[src/rtl/spi_pkg.sv]
// Shared definitions for the debug-channel SPI receiver.
//   SPI_W          : bits per debug word
//   spi_rx_state_t : receiver frame state
//   *_IDLE         : level each SPI line rests at when no frame is active;
//                    the synchronizers reset to these so that reset itself
//                    never looks like line activity.
package spi_pkg;

    localparam int SPI_W = 32;

    typedef enum logic [1:0] {
        IDLE  = 2'd0,
        SHIFT = 2'd1,
        DONE  = 2'd2
    } spi_rx_state_t;

    localparam logic SCK_IDLE  = 1'b0;
    localparam logic CS_IDLE   = 1'b1;
    localparam logic MOSI_IDLE = 1'b0;

endpackage

[src/rtl/spi_rx_fifo.sv]
// Show-ahead synchronous word FIFO for the SPI receiver.
// The head word is held in a register so o_data is a flop output.
// Ports:
//   i_clk, i_rst_n : clock, async active-low reset
//   i_push         : request to store i_push_data
//   i_push_data    : word to store
//   i_pop          : consume head word (ignored while empty)
//   o_data         : head word (0 when empty)
//   o_valid        : FIFO not empty
//   o_level        : number of stored words
//   o_empty        : FIFO empty (decoded from level)
//   o_overflow     : one-cycle pulse when a push is dropped on a full FIFO
module spi_rx_fifo
    import spi_pkg::*;
#(
    parameter int W     = SPI_W,
    parameter int DEPTH = 4
) (
    input  logic                    i_clk,
    input  logic                    i_rst_n,
    input  logic                    i_push,
    input  logic [W-1:0]            i_push_data,
    input  logic                    i_pop,
    output logic [W-1:0]            o_data,
    output logic                    o_valid,
    output logic [$clog2(DEPTH):0]  o_level,
    output logic                    o_empty,
    output logic                    o_overflow
);

    localparam int AW = $clog2(DEPTH);
    localparam int LW = AW + 1;

    logic [W-1:0]  r_mem [DEPTH];
    logic [AW-1:0] r_wr_ptr;
    logic [AW-1:0] r_rd_ptr;
    logic [LW-1:0] r_level;
    logic [W-1:0]  r_head;
    logic          r_valid;
    logic          r_overflow;

    logic          w_full;
    logic          w_empty;
    logic          w_do_push;
    logic          w_do_pop;
    logic          w_drop;
    logic [AW-1:0] w_rd_next;
    logic [LW-1:0] w_level_nxt;
    logic [W-1:0]  w_head_nxt;

    // Push/pop qualification; a pop frees a slot for a same-cycle push when full.
    always_comb begin
        w_full    = (r_level == LW'(DEPTH));
        w_empty   = (r_level == {LW{1'b0}});
        w_do_pop  = i_pop & ~w_empty;
        w_do_push = i_push & (~w_full | w_do_pop);
        w_drop    = i_push & w_full & ~w_do_pop;
        w_rd_next = r_rd_ptr + AW'(1);
    end

    // Next fill level.
    always_comb begin
        w_level_nxt = r_level;
        case ({w_do_push, w_do_pop})
            2'b10:   w_level_nxt = r_level + LW'(1);
            2'b01:   w_level_nxt = r_level - LW'(1);
            default: w_level_nxt = r_level;
        endcase
    end

    // Next head word: with one word left and a simultaneous push, the
    // incoming word becomes the head directly since it is not in memory yet.
    always_comb begin
        w_head_nxt = r_head;
        if (w_do_pop) begin
            if (r_level > LW'(1)) begin
                w_head_nxt = r_mem[w_rd_next];
            end else if (w_do_push) begin
                w_head_nxt = i_push_data;
            end else begin
                w_head_nxt = {W{1'b0}};
            end
        end else if (w_empty && w_do_push) begin
            w_head_nxt = i_push_data;
        end else begin
            w_head_nxt = r_head;
        end
    end

    // Storage array.
    always_ff @(posedge i_clk or negedge i_rst_n) begin
        if (!i_rst_n) begin
            for (int i = 0; i < DEPTH; i++) begin
                r_mem[i] <= {W{1'b0}};
            end
        end else if (w_do_push) begin
            r_mem[r_wr_ptr] <= i_push_data;
        end
    end

    // Pointers, level and registered outputs.
    always_ff @(posedge i_clk or negedge i_rst_n) begin
        if (!i_rst_n) begin
            r_wr_ptr   <= {AW{1'b0}};
            r_rd_ptr   <= {AW{1'b0}};
            r_level    <= {LW{1'b0}};
            r_head     <= {W{1'b0}};
            r_valid    <= 1'b0;
            r_overflow <= 1'b0;
        end else begin
            if (w_do_push) begin
                r_wr_ptr <= r_wr_ptr + AW'(1);
            end
            if (w_do_pop) begin
                r_rd_ptr <= w_rd_next;
            end
            r_level    <= w_level_nxt;
            r_head     <= w_head_nxt;
            r_valid    <= (w_level_nxt != {LW{1'b0}});
            r_overflow <= w_drop;
        end
    end

    assign o_data     = r_head;
    assign o_valid    = r_valid;
    assign o_level    = r_level;
    assign o_empty    = w_empty;
    assign o_overflow = r_overflow;

endmodule

[src/rtl/spi_rx.sv]
// Debug-side SPI receiver: oversamples sck/cs/mosi on i_clk, rebuilds
// MSB-first W-bit words and queues them in a show-ahead FIFO.
// Ports:
//   i_clk, i_rst_n : system clock (>= 4x SPI clock), async active-low reset
//   i_sck, i_cs, i_mosi : raw SPI lines (asynchronous, cs active-low)
//   o_out_data     : head-of-FIFO word, valid while o_out_valid
//   o_out_valid    : FIFO not empty
//   i_out_ready    : consumer accepts o_out_data
//   o_frame_err    : one-cycle pulse when a frame ends short
//   o_overflow     : one-cycle pulse when a complete word is dropped
//   o_level        : words held in the FIFO
module spi_rx
    import spi_pkg::*;
#(
    parameter int W     = SPI_W,
    parameter int DEPTH = 4
) (
    input  logic                    i_clk,
    input  logic                    i_rst_n,
    input  logic                    i_sck,
    input  logic                    i_cs,
    input  logic                    i_mosi,
    output logic [W-1:0]            o_out_data,
    output logic                    o_out_valid,
    input  logic                    i_out_ready,
    output logic                    o_frame_err,
    output logic                    o_overflow,
    output logic [$clog2(DEPTH):0]  o_level
);

    localparam int CW = $clog2(W) + 1;

    logic r_sck_s1, r_sck_s2, r_sck_s3;
    logic r_cs_s1, r_cs_s2, r_cs_s3;
    logic r_mosi_s1, r_mosi_s2;

    logic r_sck_rise;
    logic r_cs_rise;
    logic r_cs_fall;
    logic r_post;
    logic r_armed;

    spi_rx_state_t r_state, w_state_nxt;
    logic [CW-1:0] r_count, w_count_nxt;
    logic [W-1:0]  r_shift, w_shift_nxt;
    logic          w_push;
    logic          w_err;
    logic          r_err_d;
    logic          r_frame_err;

    logic          w_pop;
    logic          w_empty;

    // Two-flop synchronizers plus a third sck/cs stage for edge detection.
    always_ff @(posedge i_clk or negedge i_rst_n) begin
        if (!i_rst_n) begin
            r_sck_s1  <= SCK_IDLE;
            r_sck_s2  <= SCK_IDLE;
            r_sck_s3  <= SCK_IDLE;
            r_cs_s1   <= CS_IDLE;
            r_cs_s2   <= CS_IDLE;
            r_cs_s3   <= CS_IDLE;
            r_mosi_s1 <= MOSI_IDLE;
            r_mosi_s2 <= MOSI_IDLE;
        end else begin
            r_sck_s1  <= i_sck;
            r_sck_s2  <= r_sck_s1;
            r_sck_s3  <= r_sck_s2;
            r_cs_s1   <= i_cs;
            r_cs_s2   <= r_cs_s1;
            r_cs_s3   <= r_cs_s2;
            r_mosi_s1 <= i_mosi;
            r_mosi_s2 <= r_mosi_s1;
        end
    end

    // Registered edge strobes. r_armed only becomes set once cs has been
    // sampled high after reset, so a cs already low at reset release (which
    // the idle-reset synchronizer would otherwise present as a fall) is
    // ignored until the line goes high.
    always_ff @(posedge i_clk or negedge i_rst_n) begin
        if (!i_rst_n) begin
            r_sck_rise <= 1'b0;
            r_cs_rise  <= 1'b0;
            r_cs_fall  <= 1'b0;
            r_post     <= 1'b0;
            r_armed    <= 1'b0;
        end else begin
            r_sck_rise <= r_sck_s2 & ~r_sck_s3;
            r_cs_rise  <= r_cs_s2 & ~r_cs_s3;
            r_cs_fall  <= ~r_cs_s2 & r_cs_s3;
            r_post     <= 1'b1;
            r_armed    <= r_armed | (r_post & r_cs_s1);
        end
    end

    // Frame FSM next-state: cs rise takes priority over a same-cycle sck rise.
    always_comb begin
        w_state_nxt = r_state;
        w_count_nxt = r_count;
        w_shift_nxt = r_shift;
        w_push      = 1'b0;
        w_err       = 1'b0;
        case (r_state)
            IDLE: begin
                if (r_cs_fall && r_armed) begin
                    w_state_nxt = SHIFT;
                    w_count_nxt = {CW{1'b0}};
                    w_shift_nxt = {W{1'b0}};
                end else begin
                    w_state_nxt = IDLE;
                end
            end
            SHIFT: begin
                if (r_count == CW'(W)) begin
                    w_push      = 1'b1;
                    w_state_nxt = DONE;
                end else if (r_cs_rise) begin
                    w_err       = (r_count != {CW{1'b0}});
                    w_state_nxt = IDLE;
                end else if (r_sck_rise) begin
                    w_shift_nxt = {r_shift[W-2:0], r_mosi_s2};
                    w_count_nxt = r_count + CW'(1);
                end else begin
                    w_state_nxt = SHIFT;
                end
            end
            DONE: begin
                if (r_cs_rise) begin
                    w_state_nxt = IDLE;
                end else begin
                    w_state_nxt = DONE;
                end
            end
            default: begin
                w_state_nxt = IDLE;
            end
        endcase
    end

    // Frame FSM state, bit counter, shift register and error pulse pipeline.
    always_ff @(posedge i_clk or negedge i_rst_n) begin
        if (!i_rst_n) begin
            r_state     <= IDLE;
            r_count     <= {CW{1'b0}};
            r_shift     <= {W{1'b0}};
            r_err_d     <= 1'b0;
            r_frame_err <= 1'b0;
        end else begin
            r_state     <= w_state_nxt;
            r_count     <= w_count_nxt;
            r_shift     <= w_shift_nxt;
            r_err_d     <= w_err;
            r_frame_err <= r_err_d;
        end
    end

    assign w_pop = i_out_ready & ~w_empty;

    spi_rx_fifo #(
        .W     (W),
        .DEPTH (DEPTH)
    ) u_fifo (
        .i_clk       (i_clk),
        .i_rst_n     (i_rst_n),
        .i_push      (w_push),
        .i_push_data (r_shift),
        .i_pop       (w_pop),
        .o_data      (o_out_data),
        .o_valid     (o_out_valid),
        .o_level     (o_level),
        .o_empty     (w_empty),
        .o_overflow  (o_overflow)
    );

    assign o_frame_err = r_frame_err;

endmodule

[config.mk]
export PLATFORM = ihp-sg13g2
export DESIGN_NAME = spi_rx
export DESIGN_NICKNAME = d
export VERILOG_FILES = /design/src/rtl/spi_pkg.sv /design/src/rtl/spi_rx_fifo.sv /design/src/rtl/spi_rx.sv
export SDC_FILE = /design/constraint.sdc
export NUM_CORES = 1
export LEC_CHECK = 0
export BUFFER_PORTS_ARGS = -buffer_cell sg13g2_buf_2
export CORE_MARGIN = 20
export CORE_UTILIZATION = 50
export DETAILED_ROUTE_END_ITERATION = 7
export PLACE_DENSITY = 0.79
export SLEW_MARGIN = 20
export SYNTH_ARGS = -nofsm -noshare
export SYNTH_HDL_FRONTEND = slang
export SYNTH_SLANG_ARGS = --single-unit
[constraint.sdc]
create_clock -name i_clk -period 3.52 [get_ports i_clk]
set_clock_uncertainty 0.05 [all_clocks]
set_input_delay 0.176 -clock i_clk [delete_from_list [all_inputs] [get_ports i_clk]]
set_output_delay 0.176 -clock i_clk [all_outputs]
set_load 0.005 [all_outputs]
# [Word level (Yosys, flattened, before mapping)]
# Cells that the tools add are included.
[classes] n_addsub=5 mul=0 div_mod_pow=0 order_cmp=4 n_eq_ne=11 shifts=0 n_mux=32 bitwise_logic=19 n_reduce_logical=10
[op_table] operator="two-way mux 32 bit" count=11
[op_table] operator="bitwise mux 128 bit" count=1
[op_table] operator="binary-select mux 32 bit (select 2 bit)" count=1
[op_table] operator="demux 32 bit (select 2 bit)" count=1
[op_table] operator="case mux 32 bit (2 select lines)" count=1
[op_table] operator="two-way mux 6 bit" count=4
[op_table] operator="case mux 6 bit (2 select lines)" count=1
[op_table] operator="bitwise AND 1 bit" count=9
[op_table] operator="two-way mux 2 bit" count=4
[op_table] operator="!= test 2 bit, second input constant" count=4
[op_table] operator="adder 6 x 1 -> 6 bit, second input constant" count=1
[op_table] operator="== test 6 bit, second input constant" count=1
[op_table] operator="greater-or-equal comparator 3 bit, second input constant" count=2
[op_table] operator="two-way mux 1 bit" count=6
[op_table] operator="NOT 1 bit" count=6
[op_table] operator="NOT 2 -> 3 bit" count=2
[op_table] operator="case mux 2 bit (3 select lines)" count=1
[op_table] operator="case mux 3 bit (2 select lines)" count=1
[op_table] operator="nonzero test 6 bit" count=1
[op_table] operator="AND reduction 5 bit" count=1
[op_table] operator="adder 2 x 1 -> 2 bit, second input constant" count=2
[op_table] operator="== test 2 x 1 -> 1 bit, second input constant" count=2
[op_table] operator="== test 2 bit, second input constant" count=2
[op_table] operator="!= test 4 bit, second input constant" count=1
[op_table] operator="other kinds (11)" count=15
[totals] reg_bits=224 latch_bits=0 ram_bits=0 rom_bits=0 in_bits=6 output_inout_bits=38 n_memories=0

# [Longest topological paths before layout]
# Gate-level depths: netlist (run 1).
[depth] depth_word=9 mapped_depth=9 mapped_depth_nobuf=5

# [By module]
# A second synthesis (run 1) with hierarchy kept.
[unflattened] hier_cells=699 hier_area_um2=18206.4
[modules_own_cells] mod="spi_rx_fifo" n_inst=1 cells_per_inst=518 area_each_um2=13909.9
[modules_own_cells] mod="spi_rx" n_inst=1 cells_per_inst=181 area_each_um2=4296.5

# [Least setup slack after synthesis (run 1)]
# No wires, ideal clock.
[synth_path] kind="flip-flop to flip-flop" start="reg r_state[0]" end="reg u_fifo.r_mem[123] (netlist name)" arrival_time_ns=1.210 t_required_ns=3.348 path_slack_ns=2.138 path_stages_with_launch=8 n_path_buf=3 synth_period_minus_slack_ns=1.382 cell_sequence="dfrbpq_1 nor2b_2 buf_8 nand4_1 buf_4 nor4_2 buf_8 mux2_1"
[synth_between] elab_chain_len=3
[synth_rtl] item="start: declaration" line_no="spi_rx.sv:43" text="spi_rx_state_t r_state, w_state_nxt;"
[synth_rtl] item="start signal: assignment" line_no="spi_rx.sv:150" text="r_state <= w_state_nxt;"
[synth_rtl] item="== test 2 x 1 -> 1 bit" line_no="spi_rx.sv:104" text="case (r_state)"
[synth_rtl] item="two-way mux 1 bit" line_no="spi_rx.sv:104"
[synth_rtl] item="bitwise AND 1 bit" line_no="spi_rx_fifo.sv:56" text="w_do_push = i_push & (~w_full | w_do_pop);"
[synth_rtl] item="end signal: indexed assignment" line_no="spi_rx_fifo.sv:94" text="r_mem[i] <= {W{1'b0}};"
[synth_rtl] item="end signal: indexed assignment" line_no="spi_rx_fifo.sv:97" text="r_mem[r_wr_ptr] <= i_push_data;"
[synth_rtl] item="end: declaration" line_no="spi_rx_fifo.sv:34" text="logic [W-1:0] r_mem [DEPTH];"
# Every way passes these cells.
# A chain may end at the register's enable or synchronous reset.

# [Worst setup path in the final report (run 1)]
[layout_path] start="reg r_state[0]" end="reg u_fifo.r_mem[112] (netlist name)"
# The elaborated chain is that of the path after synthesis.

==> results of run 1 <==
==> per-stage QoR <==
| stage | hold WS (ps) | util (%) | total power [mW] |
|---|---|---|---|
| after floorplan | 134 | - | 3.56 |
| after global placement | 135 | 52.3 | 3.60 |
| after detailed placement | 135 | 52.3 | 3.60 |
| after CTS | 88.7 | 56.3 | 5.53 |
| after global routing | 66.5 | 56.3 | 5.62 |
| final | 79.9 | 56.3 | 5.51 |
==> kinds of logic after synthesis <==
family                    after synthesis  share of synthesized area [%]
other                                   1                         0.0396
xor gates and xnor gates                9                          0.712
DFF                                   224                           59.8
AOI/OAI and AO/OA                     109                           5.75
buffers and inverters                 132                           6.41
and+or+nand+nor                        99                           4.98
muxes                                 225                           22.3
==> metal layers <==
| layer | up-vias | track usage [%] |
|---|---|---|
| Metal1 | 3126 | - |
| Metal2 | 2734 | 15.4 |
| Metal3 | 65 | 11.6 |
| Metal4 | 0 | 0 |
| Metal5 | - | 0 |
==> layout make-up <==
cell class / instances / area, sq um
fillers: 1697 / 15500
flip-flops and latches: 224 / 11000
multi-input cells: 442 / 6180
clock buffers: 33 / 1390
repair buffers: 145 / 1160
inverters: 40 / 218
tie cells: 1 / 7.26
==> worst max-delay path by stage <==
stage,start,endpoint,cells after the start
2_1_floorplan,r_state[0],u_fifo.r_mem[123],7
3_3_place_gp,r_state[0],u_fifo.r_mem[110],6
3_5_place_dp,r_state[0],u_fifo.r_mem[110],6
4_1_cts,r_state[0],u_fifo.r_mem[112],6
5_1_grt,r_state[0],u_fifo.r_mem[114],6
6_report,r_state[0],u_fifo.r_mem[112],6
==> cell usage in the layout, fill, tap and decap left out, drive strengths merged <==
cell	instances
nand2	14
nand2b	5
a22oi	32
tiehi	1
nor4	3
nor3	5
nor2	11
inv	40
nand3	38
nand4	4
a21o	1
xnor2	6
nand3b	3
xor2	3
a221oi	1
and3	3
and2	4
dlygate4sd3	3
or2	2
a21oi	3
buf	175
o21ai	72
dfrbpq	224
mux2	225
nor2b	7
==> report_power, final <==
group	switching [mW]	total, mW	internal (mW)
clock network	0.681	1.93	1.25
registers	0.0161	3.48	3.47
logic	0.0653	0.0923	0.0269
==> state kept, by name, summed over array words and instances, names as in the netlist, 2 cells and up <==
signal and cells:
u_fifo.r_mem 128, r_shift 32, u_fifo.o_data 32, r_count 6, u_fifo.o_level 3, r_state 2, u_fifo.r_rd_ptr 2, u_fifo.r_wr_ptr 2
==> worst max-delay path, stage by stage, from the launching register on <==
cell	delay, ps
sg13g2_dfrbpq_1	200
sg13g2_nor2b_2	190
sg13g2_nand4_1	490
sg13g2_nor4_2	430
sg13g2_buf_1	300
sg13g2_buf_1	290
sg13g2_mux2_1	220
==> flow_results.xml, run 1 <==
<?xml version="1.0" encoding="UTF-8"?>
<metrics>
  <group name="placement">
    <metric name="placed_area" unit="sq mm">0.0185</metric>
    <metric name="numPlacedInstances" unit="">849</metric>
    <metric name="placement.setup.worst_slack" unit="ps">1220</metric>
    <metric name="place.gp.congestion" unit="">0.504</metric>
    <metric name="port-buffer-count" unit="">43</metric>
    <metric name="dp_hpwl" unit="um">19400</metric>
  </group>
  <group name="run_status">
    <metric name="outcome" unit="">completed</metric>
  </group>
  <group name="die">
    <metric name="die_width" unit="um">232</metric>
    <metric name="tapcell.inserted" unit="">0</metric>
    <metric name="area_of_the_die" unit="sq mm">0.0536</metric>
    <metric name="rows" unit="">49</metric>
    <metric name="pin_count" unit="">44</metric>
    <metric name="floorplan.core_area" unit="sq mm">0.0354</metric>
    <metric name="die_h" unit="um">232</metric>
    <metric name="floorplan.initialDensity" unit="%">51.8</metric>
  </group>
  <group name="timing">
    <metric name="final-setup-viol-count" unit="">0</metric>
    <metric name="drv_fanout" unit="">0</metric>
    <metric name="hold_viol_final" unit="">0</metric>
    <metric name="max_freq" unit="MHz">437</metric>
    <metric name="unrepaired_setup_endpoints_after_global_routing" unit="">no</metric>
    <metric name="least_margin_pin_slew" unit="ps">547</metric>
    <metric name="post-route-min-period" unit="ps">2290</metric>
    <metric name="final.setup.worst_slack" unit="ps">1230</metric>
    <metric name="timing.max_slew.rel_slack" unit="%">78.2</metric>
    <metric name="final-max-slew-violation-count" unit="">0</metric>
    <metric name="final.period_utilization" unit="%">65.1</metric>
    <metric name="fin_tns_setup" unit="ps">0</metric>
  </group>
  <group name="setup_path">
    <metric name="timing.rr.start" unit="">r_state[0]</metric>
    <metric name="path_class" unit="">reg2reg</metric>
    <metric name="r2r_cells" unit="">6</metric>
    <metric name="endpoint_kind" unit="">flop</metric>
    <metric name="setup.reg_to_reg.worst_slack" unit="ps">1230</metric>
    <metric name="worstPathRequired" unit="ps">3650</metric>
    <metric name="start_kind" unit="">flop</metric>
    <metric name="arrival" unit="ps">2420</metric>
    <metric name="worst_r2r_endpoint" unit="">u_fifo.r_mem[112]</metric>
    <metric name="worst-path-max-fanout" unit="">8</metric>
  </group>
  <group name="job">
    <metric name="max_cap_viol_count" unit="">0</metric>
  </group>
  <group name="grt">
    <metric name="antenna_violations_before_repair" unit="">0</metric>
    <metric name="track_usage" unit="%">6.66</metric>
    <metric name="via_count_of_the_first_global_routing_pass" unit="">6484</metric>
    <metric name="grt_overflow_total" unit="">0</metric>
    <metric name="grt_pass1_wl" unit="um">43100</metric>
    <metric name="grt_max_degree" unit="">9</metric>
  </group>
  <group name="routing">
    <metric name="drt-wirelength-per-cell" unit="um">30.4</metric>
    <metric name="vias" unit="">5925</metric>
    <metric name="wirelength_metal2" unit="um">13600</metric>
    <metric name="number_of_remaining_drc_errors" unit="">0</metric>
    <metric name="postRouteAntennaNets" unit="">0</metric>
    <metric name="drtIter0Drc" unit="">254</metric>
    <metric name="dr_wl_metal4" unit="um">444</metric>
    <metric name="highest-signal-layer" unit="">Metal4</metric>
    <metric name="drt-pass1-iter-count" unit="">4</metric>
    <metric name="wirelength" unit="um">26900</metric>
    <metric name="vias_per_cell" unit="">6.69</metric>
    <metric name="metal3_wirelength" unit="um">12900</metric>
  </group>
  <group name="clock_network">
    <metric name="tritoncts" unit="">built</metric>
    <metric name="worst_setup_hold_path_clk_slew" unit="ps">30</metric>
    <metric name="ctsHtreeMaxLevel" unit="">2</metric>
    <metric name="clkSinkCount" unit="">224</metric>
    <metric name="numCtsBuffers" unit="">33</metric>
    <metric name="clk-insertion-delay-late" unit="ps">300</metric>
    <metric name="ctsHoldBuffers" unit="">3</metric>
    <metric name="cts-root-to-sink-buffers" unit="">3</metric>
    <metric name="cts_root_buffer" unit="">sg13g2_buf_8</metric>
    <metric name="cts_setup_buffers" unit="">0</metric>
    <metric name="post_cts_resized" unit="">0</metric>
  </group>
  <group name="cells_and_area">
    <metric name="antennaDiodeCount" unit="">0</metric>
    <metric name="post_synthesis_to_final_layout_area_growth" unit="%">8.66</metric>
    <metric name="final_design_area_no_fill" unit="sq mm">0.0199</metric>
    <metric name="final-instance-count-excl-fill" unit="">885</metric>
    <metric name="layout.nets" unit="">893</metric>
    <metric name="drive_gt1_share" unit="%">9.15</metric>
  </group>
  <group name="synth">
    <metric name="ys_ff_latch" unit="">224</metric>
    <metric name="cell_with_the_most_instances_after_synthesis" unit="">sg13g2_mux2_1</metric>
    <metric name="synth_area_leader_cell" unit="">sg13g2_dfrbpq_1</metric>
    <metric name="netlist_instances" unit="">799</metric>
    <metric name="postSynthAreaPerCell" unit="sq um">23.0</metric>
    <metric name="post_synthesis_sequential_area_ratio" unit="%">59.8</metric>
    <metric name="synth_top_cell_area_share" unit="%">59.8</metric>
    <metric name="yosys-top-cells-area" unit="">sg13g2_dfrbpq_1, sg13g2_mux2_1, sg13g2_o21ai_1, sg13g2_buf_1, sg13g2_a22oi_1</metric>
    <metric name="synth.yosys.warnings" unit="">1</metric>
    <metric name="syn_area" unit="sq mm">0.0183</metric>
    <metric name="postSynthNetCount" unit="">805</metric>
    <metric name="post_synth_num_cell_types" unit="">30</metric>
    <metric name="synth_top_flop_cell" unit="">sg13g2_dfrbpq_1</metric>
    <metric name="synth.top_cells.by_count" unit="">sg13g2_mux2_1, sg13g2_dfrbpq_1, sg13g2_o21ai_1</metric>
  </group>
  <group name="power">
    <metric name="worst_ir_drop_vdd" unit="uV">3150</metric>
    <metric name="p_per_area" unit="mW/mm^2">277</metric>
    <metric name="power.static_leakage" unit="nW">1120</metric>
  </group>
  <group name="hold_path">
    <metric name="worst_hold_path_type" unit="">in2async</metric>
  </group>
</metrics>
Note: power is estimated with default switching activity, not from simulation.
==> run 2: changes to the inputs <==
--- a/config.mk
+++ b/config.mk
@@ -9,7 +9,7 @@
 export CORE_MARGIN = 20
 export CORE_UTILIZATION = 50
 export DETAILED_ROUTE_END_ITERATION = 7
-export PLACE_DENSITY = 0.79
+export PLACE_DENSITY = 0.81
 export SLEW_MARGIN = 20
 export SYNTH_ARGS = -nofsm -noshare
 export SYNTH_HDL_FRONTEND = slang
==> constraint.sdc (replaced) <==
create_clock -name i_clk -period 1.9 [get_ports i_clk]
set_clock_uncertainty 0.05 [all_clocks]
set_input_delay 0.095 -clock i_clk [delete_from_list [all_inputs] [get_ports i_clk]]
set_output_delay 0.095 -clock i_clk [all_outputs]
set_load 0.005 [all_outputs]
==> run 2 against run 1 <==
  * Via count grew 2.4%
  * Global-route usage up 0.24 points
  * Non-clock buffer count grew 17
  * Highest routed layer unchanged
  * Critical path depth up 1
  * Register-to-register slack worse by 1000 ps
  * Critical endpoint is now u_fifo.r_mem[58]
  * Final cell count rose by 1.9%
==> flow_results.xml, run 2 (synthesis gave the netlist of run 1 again) <==
<?xml version="1.0" encoding="UTF-8"?>
<metrics>
  <group name="run_status">
    <metric name="outcome" unit="">completed</metric>
  </group>
  <group name="placement">
    <metric name="dp_hpwl" unit="um">20000</metric>
    <metric name="placed_area" unit="sq mm">0.0188</metric>
    <metric name="place.gp.congestion" unit="">0.496</metric>
    <metric name="port-buffer-count" unit="">43</metric>
  </group>
  <group name="die">
    <metric name="rows" unit="">49</metric>
    <metric name="die_width" unit="um">232</metric>
    <metric name="die_h" unit="um">232</metric>
    <metric name="pin_count" unit="">44</metric>
    <metric name="floorplan.core_area" unit="sq mm">0.0354</metric>
    <metric name="area_of_the_die" unit="sq mm">0.0536</metric>
    <metric name="tapcell.inserted" unit="">0</metric>
    <metric name="floorplan.initialDensity" unit="%">51.8</metric>
  </group>
  <group name="cells_and_area">
    <metric name="layout.nets" unit="">910</metric>
    <metric name="largest_reg_flops" unit="">128</metric>
    <metric name="layout.filler_cells" unit="">1714</metric>
    <metric name="antennaDiodeCount" unit="">0</metric>
    <metric name="most_common_cell_after_layout_fill_and_taps_aside" unit="">sg13g2_mux2_1</metric>
    <metric name="highest_count_cells_in_the_layout_ignoring_fill_and_taps" unit="">sg13g2_mux2_1, sg13g2_dfrbpq_1, sg13g2_buf_1</metric>
    <metric name="final_design_area_no_fill" unit="sq mm">0.0202</metric>
    <metric name="post_synthesis_to_final_layout_area_growth" unit="%">10.4</metric>
    <metric name="drive_gt1_share" unit="%">12.5</metric>
    <metric name="regMostFlops" unit="">u_fifo.r_mem</metric>
  </group>
  <group name="timing">
    <metric name="final-setup-viol-count" unit="">0</metric>
    <metric name="final-max-slew-violation-count" unit="">0</metric>
    <metric name="hold_viol_final" unit="">0</metric>
    <metric name="final.period_utilization" unit="%">90.1</metric>
    <metric name="least_margin_pin_slew" unit="ps">451</metric>
    <metric name="max_freq" unit="MHz">584</metric>
    <metric name="timing.max_slew.rel_slack" unit="%">82.0</metric>
    <metric name="fin_hold_ws" unit="ps">130</metric>
    <metric name="fin_tns_setup" unit="ps">0</metric>
    <metric name="post-route-min-period" unit="ps">1710</metric>
    <metric name="unrepaired_setup_endpoints_after_global_routing" unit="">no</metric>
    <metric name="drv_fanout" unit="">0</metric>
  </group>
  <group name="setup_path">
    <metric name="standard_cell_with_the_maximum_stage_delay_on_the_critical_path" unit="">sg13g2_nand3b_1</metric>
    <metric name="endpoint_kind" unit="">flop</metric>
    <metric name="crit_path_frequent_cell" unit="">sg13g2_buf_2</metric>
    <metric name="start_kind" unit="">flop</metric>
    <metric name="worst-path-max-fanout" unit="">8</metric>
    <metric name="timing.critical_path.cells" unit="">nor2b_2 &gt; nand4_1 &gt; buf_2 &gt; nor2_2 &gt; nand3b_1 &gt; buf_2 &gt; mux2_1</metric>
    <metric name="max_stage_delay" unit="ps">350</metric>
    <metric name="worstPathRequired" unit="ps">2030</metric>
    <metric name="arrival" unit="ps">1840</metric>
    <metric name="path_class" unit="">reg2reg</metric>
  </group>
  <group name="grt">
    <metric name="grt_max_degree" unit="">9</metric>
    <metric name="grt_overflow_total" unit="">0</metric>
    <metric name="via_count_of_the_first_global_routing_pass" unit="">6590</metric>
    <metric name="track_usage" unit="%">6.91</metric>
    <metric name="antenna_violations_before_repair" unit="">0</metric>
    <metric name="grt_pass1_wl" unit="um">44600</metric>
  </group>
  <group name="clock_network">
    <metric name="tritoncts" unit="">built</metric>
    <metric name="ctsHtreeMaxLevel" unit="">2</metric>
    <metric name="clkSinkCount" unit="">224</metric>
    <metric name="clk-insertion-delay-late" unit="ps">300</metric>
    <metric name="cts_root_buffer" unit="">sg13g2_buf_8</metric>
    <metric name="worst_setup_hold_path_clk_slew" unit="ps">30</metric>
    <metric name="numCtsBuffers" unit="">33</metric>
    <metric name="cts-root-to-sink-buffers" unit="">3</metric>
  </group>
  <group name="routing">
    <metric name="postRouteAntennaNets" unit="">0</metric>
    <metric name="drt-pass1-iter-count" unit="">4</metric>
    <metric name="drtIter0Drc" unit="">260</metric>
    <metric name="drt-wirelength-per-cell" unit="um">31.2</metric>
    <metric name="vias" unit="">6067</metric>
    <metric name="wirelength" unit="um">28100</metric>
    <metric name="number_of_remaining_drc_errors" unit="">0</metric>
    <metric name="vias_per_cell" unit="">6.73</metric>
  </group>
  <group name="power">
    <metric name="p_int" unit="mW">8.80</metric>
    <metric name="switching_share" unit="%">13.9</metric>
    <metric name="power.static_leakage" unit="nW">1100</metric>
    <metric name="worst_ir_drop_vdd" unit="uV">6570</metric>
    <metric name="p_per_area" unit="mW/mm^2">505</metric>
    <metric name="power_frac_clock" unit="%">35.0</metric>
    <metric name="comb_power_share" unit="%">1.8</metric>
    <metric name="p_seq_share" unit="%">63.2</metric>
    <metric name="power_switching" unit="mW">1.42</metric>
  </group>
  <group name="job">
    <metric name="max_cap_viol_count" unit="">0</metric>
  </group>
  <group name="hold_path">
    <metric name="worst_hold_path_type" unit="">in2async</metric>
  </group>
</metrics>
==> run 2: what timing repair did <==
item / CTS / global route
setup buffers: 0 / 0
gates resized for setup: 0 / 0
hold endpoints to repair: 4 / 0
hold buffers: 4 / 0
setup endpoints to repair: 0 / 0
==> run 2: layer usage <==
metal / GRT usage (%) / vias up / wire length, um
Metal5: 0 / - / 0
Metal4: 0 / 0 / 455
Metal2: 16.6 / 2811 / 14700
Metal3: 11.5 / 95 / 13000
Metal1: - / 3161 / -
==> run 2: critical path, delay by kind of cell, from the launching register on <==
family	cells	cell delay [ps]
buf+inv	2	400
flops	1	200
mux	1	160
simple gates	4	770
==> run 2: path summary, 6_finish.rpt <==
check                      startpoint               end  slack, ps  depth (start not counted)
max reg2reg                r_state[0]  u_fifo.r_mem[58]        190                          7
min in group i_clk           r_sck_s1          r_sck_s2        140                          0
min                           i_rst_n        r_sck_rise        130                          2
max in group asynchronous     i_rst_n  u_fifo.r_mem[42]       1130                          4
max                        r_state[0]  u_fifo.r_mem[58]        190                          7
min reg2reg                  r_sck_s1          r_sck_s2        140                          0
==> run 2: area by class of cell <==
class	instances	area (sq um)	share of cell area, %
Sequential cell	224	11000	54.2
Clock buffer	33	1390	6.86
Inverter	40	218	1.08
Multi-Input combinational cell	442	6180	30.5
Timing Repair Buffer	162	1480	7.30
Tie cell	1	7.26	0.0358
==> run 2: per-stage QoR <==
stage	cells	setup slack, ps	utilization [%]	total power, mW
floorplan	799	518	-	6.59
global placement	865	246	53.1	6.68
detailed placement	865	210	53.1	6.68
CTS	902	193	57.2	10.3
global route	902	30.1	57.2	10.4
finish	902	189	57.2	10.2
==> run 2: power groups by stage <==
stage / logic [mW] / clock network, mW / registers [mW]
CTS: 0.185 / 3.62 / 6.45
floorplan: 0.108 / 0 / 6.49
detailed placement: 0.179 / 0 / 6.51
global route: 0.203 / 3.77 / 6.45
finish: 0.184 / 3.58 / 6.45
global placement: 0.174 / 0 / 6.50
==> run 3: changes to the inputs <==
--- a/config.mk
+++ b/config.mk
@@ -6,10 +6,12 @@
 export NUM_CORES = 1
 export LEC_CHECK = 0
 export BUFFER_PORTS_ARGS = -buffer_cell sg13g2_buf_2
+export CELL_PAD_IN_SITES_DETAIL_PLACEMENT = 1
+export CELL_PAD_IN_SITES_GLOBAL_PLACEMENT = 1
 export CORE_MARGIN = 20
-export CORE_UTILIZATION = 50
+export CORE_UTILIZATION = 47
 export DETAILED_ROUTE_END_ITERATION = 7
-export PLACE_DENSITY = 0.81
+export PLACE_DENSITY = 0.87
 export SLEW_MARGIN = 20
 export SYNTH_ARGS = -nofsm -noshare
 export SYNTH_HDL_FRONTEND = slang
==> run 3 against run 2 <==
  * The run now ends with negative hold slack unresolved
  * Largest cell class unchanged
  * Sequential cell count stayed put
  * Wire length rose by 20%
  * Combinational power grew 5%
  * Worst hold slack worse by 130 ps
  * Global-route usage grew 1.0 points
==> flow_results.xml, run 3 (synthesis gave the netlist of run 1 again) <==
<?xml version="1.0" encoding="UTF-8"?>
<metrics>
  <group name="placement">
    <metric name="port-buffer-count" unit="">43</metric>
    <metric name="numPlacedInstances" unit="">878</metric>
    <metric name="placement.setup.worst_slack" unit="ps">169</metric>
    <metric name="place.gp.congestion" unit="">0.480</metric>
    <metric name="dp_hpwl" unit="um">23000</metric>
  </group>
  <group name="power">
    <metric name="power.static_leakage" unit="nW">1170</metric>
    <metric name="design_power_total" unit="mW">10.3</metric>
    <metric name="worst_ir_drop_vdd" unit="uV">7550</metric>
    <metric name="p_per_area" unit="mW/mm^2">505</metric>
  </group>
  <group name="routing">
    <metric name="vias_per_cell" unit="">7.03</metric>
    <metric name="number_of_remaining_drc_errors" unit="">0</metric>
    <metric name="postRouteAntennaNets" unit="">0</metric>
    <metric name="drtIter0Drc" unit="">284</metric>
    <metric name="vias" unit="">6428</metric>
    <metric name="drt-pass1-iter-count" unit="">4</metric>
    <metric name="wirelength" unit="um">33700</metric>
    <metric name="drt-wirelength-per-cell" unit="um">36.9</metric>
  </group>
  <group name="setup_path">
    <metric name="r2r_cells" unit="">6</metric>
    <metric name="path_class" unit="">reg2reg</metric>
    <metric name="worstPathRequired" unit="ps">2030</metric>
    <metric name="setup.reg_to_reg.worst_slack" unit="ps">100</metric>
    <metric name="endpoint_kind" unit="">flop</metric>
    <metric name="start_kind" unit="">flop</metric>
    <metric name="worst-path-max-fanout" unit="">8</metric>
    <metric name="max_stage_delay" unit="ps">430</metric>
    <metric name="arrival" unit="ps">1930</metric>
    <metric name="standard_cell_with_the_maximum_stage_delay_on_the_critical_path" unit="">sg13g2_nor4_2</metric>
    <metric name="worst_r2r_endpoint" unit="">u_fifo.r_mem[112]</metric>
    <metric name="timing.critical_path.cells" unit="">nor2b_2 &gt; nand4_1 &gt; buf_1 &gt; nor4_2 &gt; buf_4 &gt; mux2_1</metric>
    <metric name="timing.rr.start" unit="">r_state[0]</metric>
  </group>
  <group name="cells_and_area">
    <metric name="final-instance-count-excl-fill" unit="">914</metric>
    <metric name="layout.nets" unit="">922</metric>
    <metric name="drive_gt1_share" unit="%">12.3</metric>
    <metric name="highest_count_cells_in_the_layout_ignoring_fill_and_taps" unit="">sg13g2_mux2_1, sg13g2_dfrbpq_1, sg13g2_buf_1</metric>
    <metric name="fin_util" unit="%">53.4</metric>
    <metric name="regMostFlops" unit="">u_fifo.r_mem</metric>
    <metric name="most_common_cell_after_layout_fill_and_taps_aside" unit="">sg13g2_mux2_1</metric>
    <metric name="post_synthesis_to_final_layout_area_growth" unit="%">10.8</metric>
    <metric name="antennaDiodeCount" unit="">0</metric>
    <metric name="largest_reg_flops" unit="">128</metric>
  </group>
  <group name="clock_network">
    <metric name="cts-root-to-sink-buffers" unit="">3</metric>
    <metric name="ctsHtreeMaxLevel" unit="">2</metric>
    <metric name="clkSinkCount" unit="">224</metric>
    <metric name="clk-insertion-delay-late" unit="ps">300</metric>
    <metric name="post_cts_resized" unit="">0</metric>
    <metric name="cts_root_buffer" unit="">sg13g2_buf_8</metric>
    <metric name="tritoncts" unit="">built</metric>
    <metric name="worst_setup_hold_path_clk_slew" unit="ps">30</metric>
    <metric name="numCtsBuffers" unit="">33</metric>
  </group>
  <group name="timing">
    <metric name="fin_tns_setup" unit="ps">0</metric>
    <metric name="least_margin_pin_slew" unit="ps">465</metric>
    <metric name="unrepaired_setup_endpoints_after_global_routing" unit="">no</metric>
    <metric name="final.setup.worst_slack" unit="ps">104</metric>
    <metric name="drv_fanout" unit="">0</metric>
    <metric name="final-max-slew-violation-count" unit="">0</metric>
    <metric name="timing.max_slew.rel_slack" unit="%">81.5</metric>
    <metric name="hold_viol_final" unit="">2</metric>
    <metric name="post-route-min-period" unit="ps">1800</metric>
    <metric name="final.period_utilization" unit="%">94.5</metric>
    <metric name="max_freq" unit="MHz">557</metric>
    <metric name="final-setup-viol-count" unit="">0</metric>
    <metric name="fin_hold_ws" unit="ps">-2.18</metric>
  </group>
  <group name="die">
    <metric name="floorplan.initialDensity" unit="%">48.2</metric>
    <metric name="die_h" unit="um">238</metric>
    <metric name="pin_count" unit="">44</metric>
    <metric name="tapcell.inserted" unit="">0</metric>
    <metric name="rows" unit="">51</metric>
    <metric name="area_of_the_die" unit="sq mm">0.0564</metric>
    <metric name="floorplan.core_area" unit="sq mm">0.0380</metric>
    <metric name="die_width" unit="um">238</metric>
  </group>
  <group name="grt">
    <metric name="grt_max_degree" unit="">9</metric>
    <metric name="track_usage" unit="%">7.92</metric>
    <metric name="via_count_of_the_first_global_routing_pass" unit="">7003</metric>
    <metric name="grt_overflow_total" unit="">0</metric>
    <metric name="antenna_violations_before_repair" unit="">0</metric>
    <metric name="grt_pass1_wl" unit="um">52100</metric>
  </group>
  <group name="job">
    <metric name="max_cap_viol_count" unit="">0</metric>
  </group>
  <group name="run_status">
    <metric name="violations" unit="">negative hold slack</metric>
    <metric name="outcome" unit="">finished, violations left</metric>
  </group>
  <group name="hold_path">
    <metric name="worst_hold_path_type" unit="">in2async</metric>
  </group>
</metrics>
-- run 3: changes by cell type in the layout (fill, tap and decap cells not counted) --
| cell | change |
|---|---|
| sg13g2_buf_1 | +14 |
| sg13g2_dlygate4sd3_1 | -1 |
| sg13g2_buf_8 | -2 |
| sg13g2_buf_4 | +5 |
| sg13g2_buf_2 | -4 |
-- run 3: through the flow --
step / hold WS (ps) / area [sq um]
4_1_cts: 6.70 / 20300
2_1_floorplan: 77.2 / 18300
3_3_place_gp: 135 / 18900
5_1_grt: 2.38 / 20300
3_5_place_dp: 135 / 18900
6_report: -2.18 / 20300
-- run 3: what timing repair did --
item	4_1_cts	5_1_grt
hold endpoints to repair	3	0
setup endpoints to repair	0	0
hold buffers	3	0
setup buffers	0	0
-- run 3: worst max path at each step --
stage          depth (start not counted)  slack, ps       start                end
2_1_floorplan                          7        520  r_state[0]  u_fifo.r_mem[123]
3_3_place_gp                           6        250  r_state[0]  u_fifo.r_mem[126]
3_5_place_dp                           6        170  r_state[0]  u_fifo.r_mem[111]
4_1_cts                                6        130  r_state[0]  u_fifo.r_mem[120]
5_1_grt                                6         20  r_state[0]  u_fifo.r_mem[121]
6_report                               6        100  r_state[0]  u_fifo.r_mem[112]
-- run 3: final cells by class --
| cell class | count | area [sq um] |
|---|---|---|
| fill | 2231 | 17700 |
| sequential | 224 | 11000 |
| multi-input combinational | 442 | 6180 |
| timing repair buffer | 174 | 1550 |
| clock buffer | 33 | 1390 |
| inverter | 40 | 218 |
| tie | 1 | 7.26 |
-- run 3: per-layer routing --
metal | track usage [%] | up-vias | wire length (um)
Metal1 | - | 3189 | -
Metal5 | 0 | - | 8
Metal3 | 11.9 | 107 | 14100
Metal4 | 0.109 | 2 | 596
Metal2 | 20.6 | 3130 | 19000
-- run 3: worst max-delay path: cells and delay by family (launching register included) --
kind	cells	cell delay [ps]
muxes	1	190
and+or+nand+nor	3	740
buffers and inverters	2	480
DFF	1	200
-- run 3: power by group --
| group | switching (mW) | internal (mW) |
|---|---|---|
| combinational | 0.135 | 0.0580 |
| clock | 1.29 | 2.32 |
| sequential | 0.0310 | 6.42 |
| total | 1.46 | 8.80 |
